### src/rtl/morse_pkg.sv
// Shared types and constants for the Morse message scheduler.
// Queue entries carry a letter code plus an end-of-word flag.
package morse_pkg;

    localparam int CODE_W = 6;
    localparam logic [CODE_W-1:0] MAX_CODE = 6'd35;

    typedef enum logic [2:0] {
        S_IDLE,
        S_START,
        S_WAIT_ACK,
        S_WAIT_DONE,
        S_DRAIN
    } state_e;

    typedef struct packed {
        logic              word_end;
        logic [CODE_W-1:0] code;
    } entry_t;

    function automatic logic code_valid(input logic [CODE_W-1:0] c);
        return c <= MAX_CODE;
    endfunction

endpackage

### src/rtl/morse_sched_fifo.sv
// Synchronous letter queue with occupancy count, full flag and flush.
// Pointers wrap naturally because the depth is a power of two.
module morse_sched_fifo
    import morse_pkg::*;
#(
    parameter int P_DEPTH = 8,
    localparam int AW = $clog2(P_DEPTH),
    localparam int CW = AW + 1
) (
    input  logic          clk,
    input  logic          rst,
    input  logic          push_i,
    input  logic          pop_i,
    input  logic          flush_i,
    input  entry_t        wr_data_i,
    output entry_t        rd_data_o,
    output logic [CW-1:0] count_o,
    output logic          full_o
);

    entry_t        mem_q [P_DEPTH];
    logic [AW-1:0] wr_ptr_q, wr_ptr_d;
    logic [AW-1:0] rd_ptr_q, rd_ptr_d;
    logic [CW-1:0] count_q, count_d;
    logic          push_ok, pop_ok;

    assign full_o    = (count_q == CW'(P_DEPTH));
    assign count_o   = count_q;
    assign rd_data_o = mem_q[rd_ptr_q];
    assign push_ok   = push_i && !full_o && !flush_i;
    assign pop_ok    = pop_i && (count_q != '0) && !flush_i;

    always_comb begin
        wr_ptr_d = wr_ptr_q;
        rd_ptr_d = rd_ptr_q;
        count_d  = count_q;
        if (flush_i) begin
            wr_ptr_d = '0;
            rd_ptr_d = '0;
            count_d  = '0;
        end else begin
            if (push_ok) wr_ptr_d = wr_ptr_q + 1'b1;
            if (pop_ok)  rd_ptr_d = rd_ptr_q + 1'b1;
            if (push_ok && !pop_ok)      count_d = count_q + 1'b1;
            else if (pop_ok && !push_ok) count_d = count_q - 1'b1;
        end
    end

    always_ff @(posedge clk) begin
        if (rst) begin
            wr_ptr_q <= '0;
            rd_ptr_q <= '0;
            count_q  <= '0;
        end else begin
            wr_ptr_q <= wr_ptr_d;
            rd_ptr_q <= rd_ptr_d;
            count_q  <= count_d;
        end
    end

    always_ff @(posedge clk) begin
        if (!rst && push_ok) mem_q[wr_ptr_q] <= wr_data_i;
    end

endmodule

### src/rtl/morse_msg_scheduler.sv
// Queues letters and feeds them one at a time to a Morse generator
// using a start/busy handshake, with abort and streaming append.
module morse_msg_scheduler
    import morse_pkg::*;
#(
    parameter int P_DEPTH = 8,
    localparam int CW = $clog2(P_DEPTH) + 1
) (
    input  logic              clk,
    input  logic              rst,
    input  logic              wr_en_i,
    input  logic [CODE_W-1:0] wr_code_i,
    input  logic              wr_word_end_i,
    input  logic              go_i,
    input  logic              abort_i,
    input  logic              gen_busy_i,
    output logic [CODE_W-1:0] gen_letter_code_o,
    output logic              gen_letter_space_o,
    output logic              gen_word_space_o,
    output logic              gen_start_o,
    output logic              full_o,
    output logic [CW-1:0]     count_o,
    output logic              err_o,
    output logic              busy_o,
    output logic              done_o
);

    state_e            state_q, state_d;
    logic [CODE_W-1:0] code_q, code_d;
    logic              ls_q, ls_d;
    logic              ws_q, ws_d;
    logic              err_q, err_d;
    logic              push, pop, done;
    logic              head_ls;
    entry_t            head, wr_entry;

    assign wr_entry = '{word_end: wr_word_end_i, code: wr_code_i};
    assign push     = wr_en_i && !abort_i && !full_o
                      && code_valid(wr_code_i);
    assign err_d    = wr_en_i && !abort_i
                      && (full_o || !code_valid(wr_code_i));

    morse_sched_fifo #(.P_DEPTH(P_DEPTH)) u_fifo (
        .clk       (clk),
        .rst       (rst),
        .push_i    (push),
        .pop_i     (pop),
        .flush_i   (abort_i),
        .wr_data_i (wr_entry),
        .rd_data_o (head),
        .count_o   (count_o),
        .full_o    (full_o)
    );

    // The last queued letter of an unfinished word gets no trailing gap.
    assign head_ls = !((count_o == CW'(1)) && !head.word_end);

    always_comb begin
        state_d = state_q;
        code_d  = code_q;
        ls_d    = ls_q;
        ws_d    = ws_q;
        pop     = 1'b0;
        done    = 1'b0;
        unique case (state_q)
            S_IDLE: begin
                if (go_i && count_o != '0) state_d = S_START;
            end
            S_START: begin
                code_d  = head.code;
                ls_d    = head_ls;
                ws_d    = head.word_end;
                state_d = S_WAIT_ACK;
            end
            S_WAIT_ACK: begin
                if (gen_busy_i) begin
                    pop     = 1'b1;
                    state_d = S_WAIT_DONE;
                end
            end
            S_WAIT_DONE: begin
                if (!gen_busy_i) begin
                    if (count_o != '0) begin
                        state_d = S_START;
                    end else begin
                        state_d = S_IDLE;
                        done    = 1'b1;
                    end
                end
            end
            S_DRAIN: begin
                if (!gen_busy_i) state_d = S_IDLE;
            end
            default: state_d = S_IDLE;
        endcase
        if (abort_i && state_q != S_IDLE) begin
            state_d = S_DRAIN;
            pop     = 1'b0;
            done    = 1'b0;
        end
    end

    always_ff @(posedge clk) begin
        if (rst) begin
            state_q <= S_IDLE;
            code_q  <= '0;
            ls_q    <= 1'b0;
            ws_q    <= 1'b0;
            err_q   <= 1'b0;
        end else begin
            state_q <= state_d;
            code_q  <= code_d;
            ls_q    <= ls_d;
            ws_q    <= ws_d;
            err_q   <= err_d;
        end
    end

    // Request fields come live from the head in START and are frozen
    // in WAIT_ACK so appends cannot disturb an unacknowledged letter.
    always_comb begin
        gen_start_o        = 1'b0;
        gen_letter_code_o  = '0;
        gen_letter_space_o = 1'b0;
        gen_word_space_o   = 1'b0;
        unique case (state_q)
            S_START: begin
                gen_start_o        = 1'b1;
                gen_letter_code_o  = head.code;
                gen_letter_space_o = head_ls;
                gen_word_space_o   = head.word_end;
            end
            S_WAIT_ACK: begin
                gen_start_o        = 1'b1;
                gen_letter_code_o  = code_q;
                gen_letter_space_o = ls_q;
                gen_word_space_o   = ws_q;
            end
            default: ;
        endcase
    end

    assign err_o  = err_q;
    assign busy_o = (state_q != S_IDLE);
    assign done_o = done;

endmodule

### config.mk
export PLATFORM = ihp-sg13g2
export DESIGN_NAME = morse_msg_scheduler
export DESIGN_NICKNAME = d
export VERILOG_FILES = /design/src/rtl/morse_pkg.sv /design/src/rtl/morse_sched_fifo.sv /design/src/rtl/morse_msg_scheduler.sv
export SDC_FILE = /design/constraint.sdc
export NUM_CORES = 1
export LEC_CHECK = 0
export BUFFER_PORTS_ARGS = -buffer_cell sg13g2_buf_2
export CAP_MARGIN = 20
export CORE_ASPECT_RATIO = 1.2
export CORE_MARGIN = 20
export CORE_UTILIZATION = 55
export CTS_BUF_LIST = sg13g2_buf_16
export DETAILED_ROUTE_END_ITERATION = 8
export PLACE_DENSITY_LB_ADDON = 0.3
export REMOVE_ABC_BUFFERS = 1
export SLEW_MARGIN = 20
export SYNTH_ARGS = -nofsm -noshare
export SYNTH_HDL_FRONTEND = slang
export SYNTH_SLANG_ARGS = --single-unit
### constraint.sdc
create_clock -name clk -period 1.9 [get_ports clk]
set_input_delay 0.095 -clock clk [delete_from_list [all_inputs] [get_ports clk]]
set_output_delay 0.095 -clock clk [all_outputs]
set_load 0.1 [all_outputs]
== Word-level counts from Yosys, hierarchy flattened ==
Memories as Yosys holds them, arrays and structs flattened. A register that Yosys moved wholly into a read port is not among the register bits.
Index checks and enable logic that the tools add are counted.
Operators by class
  add/sub/neg operators: 4
  $lt $le $gt $ge: 1
  eq/ne operators: 14
  multiplexer cells: 24
  reductions and logical operators: 32
Operator list (number)
  3-bit 2-to-1 mux: 7
  3-bit one-hot mux with 5 select lines: 1
  1-bit logical AND: 14
  3-bit != test (second input constant): 4
  6-bit one-hot mux with 2 select lines: 1
  1-bit 2-to-1 mux: 11
  1-bit zero test: 8
  4-bit 2-to-1 mux: 2
  2-bit != test (second input constant): 4
  4-bit AND reduction: 2
  3-bit by 1-bit adder with 3-bit output (second input constant): 2
  3-bit by 2-bit equality test with 1-bit output (second input constant): 2
  6-bit less-or-equal comparator (second input constant): 1
  2-bit OR reduction: 3
  4-bit by 1-bit adder with 4-bit output (second input constant): 1
  4-bit by 1-bit equality test with 1-bit output (second input constant): 1
  4-bit equality test (second input constant): 1
  1-bit one-hot mux with 2 select lines: 2
  4-bit nonzero test: 1
  4-bit by 1-bit subtractor with 4-bit output (second input constant): 1
  3-bit by 1-bit equality test with 1-bit output (second input constant): 1
  3-bit equality test (second input constant): 1
  3-bit zero test: 1
  3-bit nonzero test: 1
  2 further kinds: 2
Storage, ports and cells
  flip-flop bits (word level): 22
  RAM bits: 56
  input port bits: 13
  output and inout bits: 17
  logic and storage cells: 85
  memories: 1
Memory list
  u_fifo.mem_q: depth 8, width 7, read ports 1, clocked after Yosys merged registers in 1, wr ports 1, RTL line morse_sched_fifo.sv:21  | entry_t mem_q [P_DEPTH];

== Depth between registers and ports, before layout ==
Gate-level depths: netlist of run 1.
  word-level depth: 10
  gate-level depth with buffers: 6
  depth with buffers taken out: 5

== Cells and area by module ==
Synthesis of run 1 repeated with hierarchy kept, for this count alone.
Unflattened totals
  cells, all modules: 333
  area, all modules: 7389.7 um^2
By module, submodules not included
  morse_sched_fifo: instances 1, cells an instance 242, area an instance 6065.5 um^2, seq. area each 3380.2 um^2
  morse_msg_scheduler: instances 1, cells an instance 91, area an instance 1324.2 um^2, seq. area each 587.9 um^2

== Least setup slack after synthesis of run 1 ==
Ideal clock, no wire load.
  path type: flip-flop to output port
  start: reg u_fifo.count_q[2], in the netlist u_fifo.count_o[2]
  end: out done_o
  data arrival time: 1.952 ns
  required time: 1.805 ns
  slack: -0.147 ns
  cell stages (with the launch flop): 4
  path buffers: 0
  path through: dfrbpq_1 > nor2_1 > nand2_1 > nor4_1
On the way
  cells in the longest elaborated chain, start to end: 5
Ends and longest elaborated chain
  from (decl): RTL line morse_sched_fifo.sv:24  | logic [CW-1:0] count_q, count_d;
  from (signal assigned): RTL line morse_sched_fifo.sv:57  | count_q <= count_d;
  4-bit nonzero test: RTL line morse_msg_scheduler.sv:83  | if (count_o != '0) begin
  1-bit 2-to-1 mux: RTL line morse_msg_scheduler.sv:83
  1-bit 2-to-1 mux: RTL line morse_msg_scheduler.sv:82  | if (!gen_busy_i) begin
  1-bit 2-to-1 mux: RTL line morse_msg_scheduler.sv:65  | unique case (state_q)
  1-bit 2-to-1 mux: RTL line morse_msg_scheduler.sv:96  | if (abort_i && state_q != S_IDLE) begin
  to (decl): RTL line morse_msg_scheduler.sv:25  | output logic done_o
Every way passes these cells.

==> reports/results.ini, run 1 <==
[sta]
fin_setup_tns_ns = 0
finalMaxSlewViolations = 0
finalClockSkew_ns = 0.00583
tightest_slew_ns = 0.559
grt_setup_unrepaired = no
drv_fanout = 1
relSlewSlack_pct = 77.7
fmax_mhz = 588
post-route-period-util_pct = 89.5
fin_crit_ns = 1.70
setup_viol = 0
hold_viol = 0

[routing]
finalWirelength_mm = 12.0
drt-pass1-iter-count = 4
final_antenna_net_count = 0
drc_errors = 0
wire_per_inst_um = 26.7
drt_iter0_drc = 202
via_per_inst = 5.89
vias = 2652

[run_status]
status = finished with violations
violations = fanout limit

[pwr]
switching_share_pct = 15.2
p_switching_w = 0.000680
pwr_density_cell_nw_per_um2 = 512
intPower_w = 0.00378
power_frac_comb_pct = 4.3
peakVddDrop_mv = 10.0
power_frac_seq_pct = 53.8
clkPwrFrac_pct = 41.8
power_leakage_nw = 299

[global_routing]
antenna_found_initial = 0
track_usage_pct = 7.36
grt_pass1_wl_mm = 18.9
grt_pass1_vias = 2754
grt_max_degree = 17
overflow = 0

[critical_path]
worst_r2r_path_depth = 5
reg2reg_from = u_fifo.count_o[0]
critPathSlowestCell = dfrbpq_1
cp-start-kind = register
crit_path_max_fanout = 8
reg2reg_slack_ns = 0.43
required_ns = 1.80
crit_chain = buf_4, mux4_1, mux2_1, a22oi_1, nor2_1, buf_2
critPathMaxStageDelay_ns = 0.34
cp.arrival_ns = 1.61
rr_endpoint = u_fifo.mem_q[1][6]
crit_path_end_kind = output port
criticalPathCategory = register to output port

[floorplanning]
dieArea_um2 = 23700
start_util_pct = 56.8
taps = 0
num_io_pins = 30
core_um2 = 12500
die_y_um = 165
die_w_um = 144
num_rows = 32

[job]
cap_violations = 0

[clock_network]
cts-resized-gates = 0
ctsHoldBuffers = 0
clock_path_buffers = 2
clock-sinks = 81
clk_pin_slew_worst_paths_ns = 0.02
cts_setup_buffers = 0
root_buffer = buf_16
htree_levels = 4
numCtsBuffers = 17
cts_tree = built
clk_latency_ns = 0.21

[synth]
syn_area_um2 = 7130
yosys_warnings = 1
muxShareOfSynthArea_pct = 23.8
synth.ff_latch_count = 81
syn_inst = 315
synth-simple-area-share_pct = 12.9
synth-xor-area-share_pct = 1.22
synth_compound_area_share_pct = 3.15
syn_avg_cell_area_um2 = 22.6
synth-seq-area-share_pct = 55.7
synth_comb_area_leader = multiplexers
ys_types = 35

[min_path]
min_delay_worst_endpoint = state_q[2]
hold_path_depth = 3
hold_path_class = input pin to register
hp-start = abort_i

[layout]
syn_to_final_growth_pct = 22.4
final_cells = 450
nets = 450
layout-drive-gt1-share_pct = 12.0
diodes = 0

[placed_design]
hpwl_mm = 8.75
io_buffers = 29
dp.cells = 418
routabilityCongestion = 0.470

## final cells by class
type                    count  area, um^2
tie cells                  81         588
fillers                   539        3820
clock buffers              17         771
clock inverters            15        81.6
flip-flops and latches     81        3970
inverters                   5        27.2
multi-input cells         210        2930
repair buffers             41         357
## placed cells by master (no fill, tap or decap), drive strengths merged
| cell | instances |
|---|---|
| nand2 | 9 |
| and4 | 2 |
| o21ai | 1 |
| mux2 | 64 |
| buf | 58 |
| dfrbpq | 81 |
| or3 | 2 |
| a21oi | 7 |
| xnor2 | 4 |
| tiehi | 81 |
| or4 | 1 |
| a21o | 3 |
| or2 | 3 |
| and2 | 4 |
| and3 | 1 |
| mux4 | 14 |
| nor2 | 44 |
| nand2b | 5 |
| a22oi | 9 |
| xor2 | 2 |
| nand3 | 6 |
| inv | 20 |
| a221oi | 1 |
| nor3 | 14 |
| nor2b | 5 |
| nand3b | 1 |
| nor4 | 8 |
## worst max-delay path, delay by kind of cell (launching register included)
kind / cells / cell delay [ns]
AO/OA/AOI/OAI: 1 / 0.11
buffers and inverters: 2 / 0.46
multiplexers: 2 / 0.43
flip-flops: 1 / 0.34
AND/OR/NAND/NOR: 1 / 0.05
## registers in the layout, indices dropped and copies added (netlist names), named ones only
name,flops
u_fifo.count_o,4
u_fifo.wr_ptr_q,3
ws_q,1
u_fifo.rd_ptr_q,3
code_q,6
state_q,3
u_fifo.mem_q,56
err_o,1
ls_q,1
## synthesized netlist by cell type, drive strengths merged
cell	number	area, um^2
buf	18	194
nor2	44	323
a21o	3	39.9
and4	2	30.8
nand2b	5	45.4
or3	2	25.4
nor4	8	87.1
a221oi	1	14.5
or4	1	14.5
a22oi	9	97.6
nand3b	1	12.7
nand2	9	65.3
inv	5	27.2
tiehi	1	7.26
nand3	6	54.4
nor2b	5	45.4
o21ai	1	9.07
nor3	14	142
or2	3	27.2
and2	4	36.3
mux4	14	533
mux2	64	1160
and3	1	12.7
a21oi	7	63.5
dfrbpq	81	3970
xor2	2	29.0
xnor2	4	58.1
## power groups by stage
stage / sequential (W) / clock [W] / combinational, W
2_1_floorplan: 0.00242 / 0 / 0.000130
3_3_place_gp: 0.00242 / 0 / 0.000183
3_5_place_dp: 0.00242 / 0 / 0.000187
4_1_cts: 0.00240 / 0.00188 / 0.000191
5_1_grt: 0.00241 / 0.00195 / 0.000213
6_report: 0.00240 / 0.00187 / 0.000194
## kinds of logic (layout without fill, tap and decap cells)
| kind of cell | after synthesis | in the layout |
|---|---|---|
| simple gates | 105 | 105 |
| flops | 81 | 81 |
| mux | 78 | 78 |
| buf+inv | 23 | 78 |
| compound gates | 21 | 21 |
| xor+xnor | 6 | 6 |
| other cells | 1 | 81 |
## routing by layer
metal   up-vias  track usage (%)  wire [um]
Metal5        -                0         18
Metal4        2            0.197        450
Metal3       63             10.0       4730
Metal2     1201             20.4       6840
Metal1     1386                -          -
## worst max-delay path by stage
stage	startpoint	end	slack [ns]	cells after the start
2_1_floorplan	u_fifo.count_o[2]	done_o	-0.15	3
3_3_place_gp	wr_code_i[4]	u_fifo.mem_q[1][4]	0.38	6
3_5_place_dp	wr_code_i[4]	u_fifo.mem_q[1][6]	0.34	6
4_1_cts	register	gen_letter_code_o[3]	0.18	6
5_1_grt	register	gen_letter_code_o[3]	0.11	6
6_report	register	gen_letter_code_o[3]	0.20	6
## through the flow
stage / utilization [%] / area (um^2) / setup slack (ns) / hold WS [ns] / total power, W
final: 69.6 / 8730 / 0.200 / 0.0785 / 0.00446
after global routing: 69.6 / 8730 / 0.106 / 0.0769 / 0.00457
after CTS: 69.6 / 8730 / 0.179 / 0.0671 / 0.00448
after detailed placement: 62.8 / 7870 / 0.341 / 0.288 / 0.00261
after global placement: 62.8 / 7870 / 0.384 / 0.294 / 0.00260
after floorplan: - / 7520 / -0.147 / 0.154 / 0.00255
(Power assumes the default switching activity.)
==> run 2, diff against run 1 <==
--- a/config.mk
+++ b/config.mk
@@ -9,7 +9,7 @@
 export CAP_MARGIN = 20
 export CORE_ASPECT_RATIO = 1.2
 export CORE_MARGIN = 20
-export CORE_UTILIZATION = 55
+export CORE_UTILIZATION = 45
 export CTS_BUF_LIST = sg13g2_buf_16
 export DETAILED_ROUTE_END_ITERATION = 8
 export PLACE_DENSITY_LB_ADDON = 0.3
==> reports/results.ini, run 2 (same netlist as run 1, synthesis figures left out) <==
[run_status]
status = finished with violations
violations = fanout limit

[floorplanning]
taps = 0
die_w_um = 155
dieArea_um2 = 27600
num_rows = 35
num_io_pins = 30
start_util_pct = 47.0
core_um2 = 15200
die_y_um = 178

[critical_path]
reg2reg_slack_ns = 0.39
critPathSlowestCell = dfrbpq_1
cp-endpoint = gen_letter_code_o[1]
worst_r2r_path_depth = 5
cp.arrival_ns = 1.65
crit_path_end_kind = output port
required_ns = 1.80
crit_chain = buf_1, mux4_1, mux2_1, a22oi_1, nor2_1, buf_2
cp-start-kind = register
reg2reg_from = u_fifo.count_o[0]
criticalPathCategory = register to output port
crit_path_max_fanout = 7
rr_endpoint = u_fifo.mem_q[5][2]
critPathMaxStageDelay_ns = 0.36

[pwr]
peakVddDrop_mv = 9.70
power_leakage_nw = 457
power.total_w = 0.00447
pwr_density_cell_nw_per_um2 = 511

[sta]
post-route-period-util_pct = 92.1
fmax_mhz = 572
relSlewSlack_pct = 78.2
finalMaxSlewViolations = 0
setup_viol = 0
grt_setup_unrepaired = no
hold_viol = 0
fin_crit_ns = 1.75
fin_setup_tns_ns = 0
drv_fanout = 1
hold_slack_ns = 0.0632
tightest_slew_ns = 0.548
finalClockSkew_ns = 0.0372

[clock_network]
root_buffer = buf_16
cts_tree = built
clk_latency_ns = 0.23
clk_pin_slew_worst_paths_ns = 0.03
numCtsBuffers = 17
htree_levels = 4
clock-sinks = 81
clock_path_buffers = 2
ctsHoldBuffers = 0

[placed_design]
hpwl_mm = 8.52
routabilityCongestion = 0.480
io_buffers = 29

[layout]
final_cell_mix = 81 x dfrbpq_1, 81 x tiehi, 62 x mux2_1
nFillCells = 774
regArea_um2 = 3970
diodes = 0
syn_to_final_growth_pct = 22.6
largest_reg_flops = 56
layout-drive-gt1-share_pct = 11.9
multi_input_area_um2 = 2930
post-route-util_pct = 57.6
regMostFlops = u_fifo.mem_q
nets = 453

[routing]
drt-pass1-iter-count = 4
drt_iter0_drc = 132
wire_per_inst_um = 26.0
via_per_inst = 5.76
drc_errors = 0
final_antenna_net_count = 0
finalWirelength_mm = 11.8
vias = 2611

[global_routing]
overflow = 0
track_usage_pct = 6.06
grt_max_degree = 17
antenna_found_initial = 0
grt_pass1_vias = 2751
grt_pass1_wl_mm = 18.2

[min_path]
hold_path_class = input pin to register

[job]
cap_violations = 0

==> run 2: changes by cell type in the layout (fill, tap and decap cells not counted), sizes merged <==
cell,before,now
buf,58,61
==> run 2: how the worst min path moves through the flow <==
stage	start	end	slack (ns)	cells past startpoint
floorplan	rst	state_q[2]	0.15	1
global placement	ls_q	ls_q	0.30	2
detailed placement	code_q[5]	code_q[5]	0.30	2
CTS	abort_i	state_q[2]	0.07	3
global route	abort_i	state_q[2]	0.006	3
finish	abort_i	state_q[2]	0.06	3
==> run 2: layout make-up <==
class / instances / share of cell area, %
repair buffers: 44 / 4.28
clock buffers: 17 / 8.82
inverters: 5 / 0.311
clock inverters: 15 / 0.934
flip-flops and latches: 81 / 45.4
tie cells: 81 / 6.72
multi-input cells: 210 / 33.5
==> run 2: per-stage QoR <==
step	instance area [um^2]	worst slack (ns)	instances
after CTS	8740	0.145	453
final	8740	0.151	453
after global placement	7890	0.326	421
after global routing	8740	0.00236	453
after floorplan	7520	-0.147	377
after detailed placement	7890	0.319	421
==> run 2: timing repair <==
| item | CTS | global route |
|---|---|---|
| setup endpoints to repair | 0 | 2 |
| gates resized for setup | 0 | 1 |
| setup buffers | 0 | 0 |
==> run 2: worst max-delay path: cells and delay by family, from the launching register on <==
| family | cells | cell delay [ns] |
|---|---|---|
| flip-flops | 1 | 0.36 |
| multiplexers | 2 | 0.44 |
| buffers and inverters | 2 | 0.49 |
| AND/OR/NAND/NOR | 1 | 0.05 |
| AO/OA/AOI/OAI | 1 | 0.09 |
==> run 2: power breakdown <==
group / switching, W / internal (W) / total, W
clock network: 0.000566 / 0.00131 / 0.00188
registers: 0.0000209 / 0.00238 / 0.00240
logic: 0.0000978 / 0.0000883 / 0.000186
==> run 2: metal layers <==
layer	GRT usage [%]	routed length [um]	vias to the layer above
Metal1	-	-	1393
Metal2	15.7	6480	1165
Metal3	9.21	4970	53
Metal4	0.135	341	0
Metal5	0	0	-
==> run 3, diff against run 2 <==
--- a/config.mk
+++ b/config.mk
@@ -9,7 +9,7 @@
 export CAP_MARGIN = 20
 export CORE_ASPECT_RATIO = 1.2
 export CORE_MARGIN = 20
-export CORE_UTILIZATION = 45
+export CORE_UTILIZATION = 50
 export CTS_BUF_LIST = sg13g2_buf_16
 export DETAILED_ROUTE_END_ITERATION = 8
 export PLACE_DENSITY_LB_ADDON = 0.3
==> reports/results.ini, run 3 (same netlist as run 1, synthesis figures left out) <==
[critical_path]
crit_family = buffers and inverters
path_buf_inv = 2
critPathSlowestCell = buf_1
reg2reg_slack_ns = 0.41
crit_path_max_fanout = 7
crit_path_end_kind = output port
critPathMaxStageDelay_ns = 0.33
crit_cells = 6
rr_endpoint = u_fifo.mem_q[0][6]
reg2reg_from = u_fifo.count_o[0]
required_ns = 1.80
cp-start-kind = register
worst_r2r_path_depth = 5
cp.arrival_ns = 1.59
crit_chain = buf_1, mux2_1, or4_1, a22oi_1, nor2_1, buf_2
criticalPathCategory = register to output port

[run_status]
status = finished with violations
violations = fanout limit

[sta]
hold_viol = 0
post-route-period-util_pct = 88.6
grt_setup_unrepaired = no
relSlewSlack_pct = 76.7
drv_fanout = 1
setup_viol = 0
finalClockSkew_ns = 0.00615
fin_setup_tns_ns = 0
fmax_mhz = 594
finalMaxSlewViolations = 0
fin_crit_ns = 1.68
tightest_slew_ns = 0.585

[routing]
metal2_length_mm = 6.45
top_layer = Metal5
via_per_inst = 5.64
drt_iter0_drc = 104
final_antenna_net_count = 0
drt-pass1-iter-count = 4
drc_errors = 0
finalWirelength_mm = 11.5
wire_per_inst_um = 25.5
routed-wl-metal4_um = 97
metal3_length_mm = 4.95
vias = 2551

[pwr]
power_frac_seq_pct = 54.0
power_leakage_nw = 350
power_frac_comb_pct = 4.2
pwr_density_cell_nw_per_um2 = 510
power.total_w = 0.00445
p_switching_w = 0.000669
intPower_w = 0.00378
clkPwrFrac_pct = 41.8
switching_share_pct = 15.0
peakVddDrop_mv = 6.12

[job]
cap_violations = 0

[placed_design]
dp.cells = 420
io_buffers = 29
routabilityCongestion = 0.470
hpwl_mm = 8.28

[floorplanning]
taps = 0
die_w_um = 149
num_io_pins = 30
start_util_pct = 52.7
num_rows = 33
dieArea_um2 = 25400
core_um2 = 13500
die_y_um = 171

[global_routing]
overflow = 0
grt_pass1_wl_mm = 18.3
grt_pass1_vias = 2775
track_usage_pct = 6.55
grt_max_degree = 17
antenna_found_initial = 0

[clock_network]
htree_levels = 4
cts_tree = built
clock-sinks = 81
root_buffer = buf_16
clock_path_buffers = 2
ctsHoldBuffers = 0
clk_pin_slew_worst_paths_ns = 0.02
numCtsBuffers = 17
cts-resized-gates = 0
cts_setup_buffers = 0
clk_latency_ns = 0.21

[min_path]
hp-start = abort_i
min_delay_worst_endpoint = state_q[2]
hold_path_depth = 3
hold_path_class = input pin to register

[layout]
diodes = 0
syn_to_final_growth_pct = 22.5
final_cell_mix = 81 x dfrbpq_1, 81 x tiehi, 62 x mux2_1
nets = 452
final_cells = 452
layout-drive-gt1-share_pct = 11.7
nFillCells = 666
regMostFlops = u_fifo.mem_q
largest_reg_flops = 56

## run 3: worst max-delay path by stage
stage / from / endpoint / slack [ns]
after floorplan: u_fifo.count_o[2] / done_o / -0.15
after global placement: wr_code_i[4] / u_fifo.mem_q[0][5] / 0.35
after detailed placement: wr_code_i[4] / u_fifo.mem_q[0][4] / 0.33
after CTS: register / gen_letter_space_o / 0.21
after global routing: register / gen_letter_space_o / 0.12
final: register / gen_letter_space_o / 0.22
## run 3: final cells by class
class | count | area, um^2 | share of cell area (%)
sequential | 81 | 3970 | 45.4
tie | 81 | 588 | 6.73
timing repair buffer | 43 | 365 | 4.18
multi-input combinational | 210 | 2930 | 33.6
clock inverter | 15 | 81.6 | 0.935
clock buffer | 17 | 771 | 8.83
inverter | 5 | 27.2 | 0.312
## run 3: per-stage QoR
step | cell area (um^2) | setup slack, ns | util, % | hold slack (ns)
6_report | 8730 | 0.216 | 64.5 | 0.0733
5_1_grt | 8730 | 0.123 | 64.5 | 0.0641
4_1_cts | 8730 | 0.209 | 64.5 | 0.0545
3_5_place_dp | 7880 | 0.332 | 58.2 | 0.287
3_3_place_gp | 7880 | 0.354 | 58.2 | 0.293
2_1_floorplan | 7520 | -0.147 | - | 0.154
## run 3: power by group through the flow
stage / combinational [W] / sequential, W / clock [W]
after floorplan: 0.000130 / 0.00242 / 0
after global placement: 0.000183 / 0.00242 / 0
after detailed placement: 0.000185 / 0.00242 / 0
after CTS: 0.000186 / 0.00240 / 0.00189
after global routing: 0.000208 / 0.00241 / 0.00196
final: 0.000187 / 0.00240 / 0.00186
## run 3: routing by layer
layer	up-vias	GRT usage [%]
Metal1	1394	-
Metal5	-	0
Metal3	25	10.0
Metal4	2	0
Metal2	1130	17.0
## run 3: worst reg2reg max path, stage delays in order, from the launching register on
cell	delay, ns
dfrbpq_1	0.25
or2_1	0.15
nor3_2	0.09
nor2_2	0.13
nand3_1	0.51
mux2_1	0.24
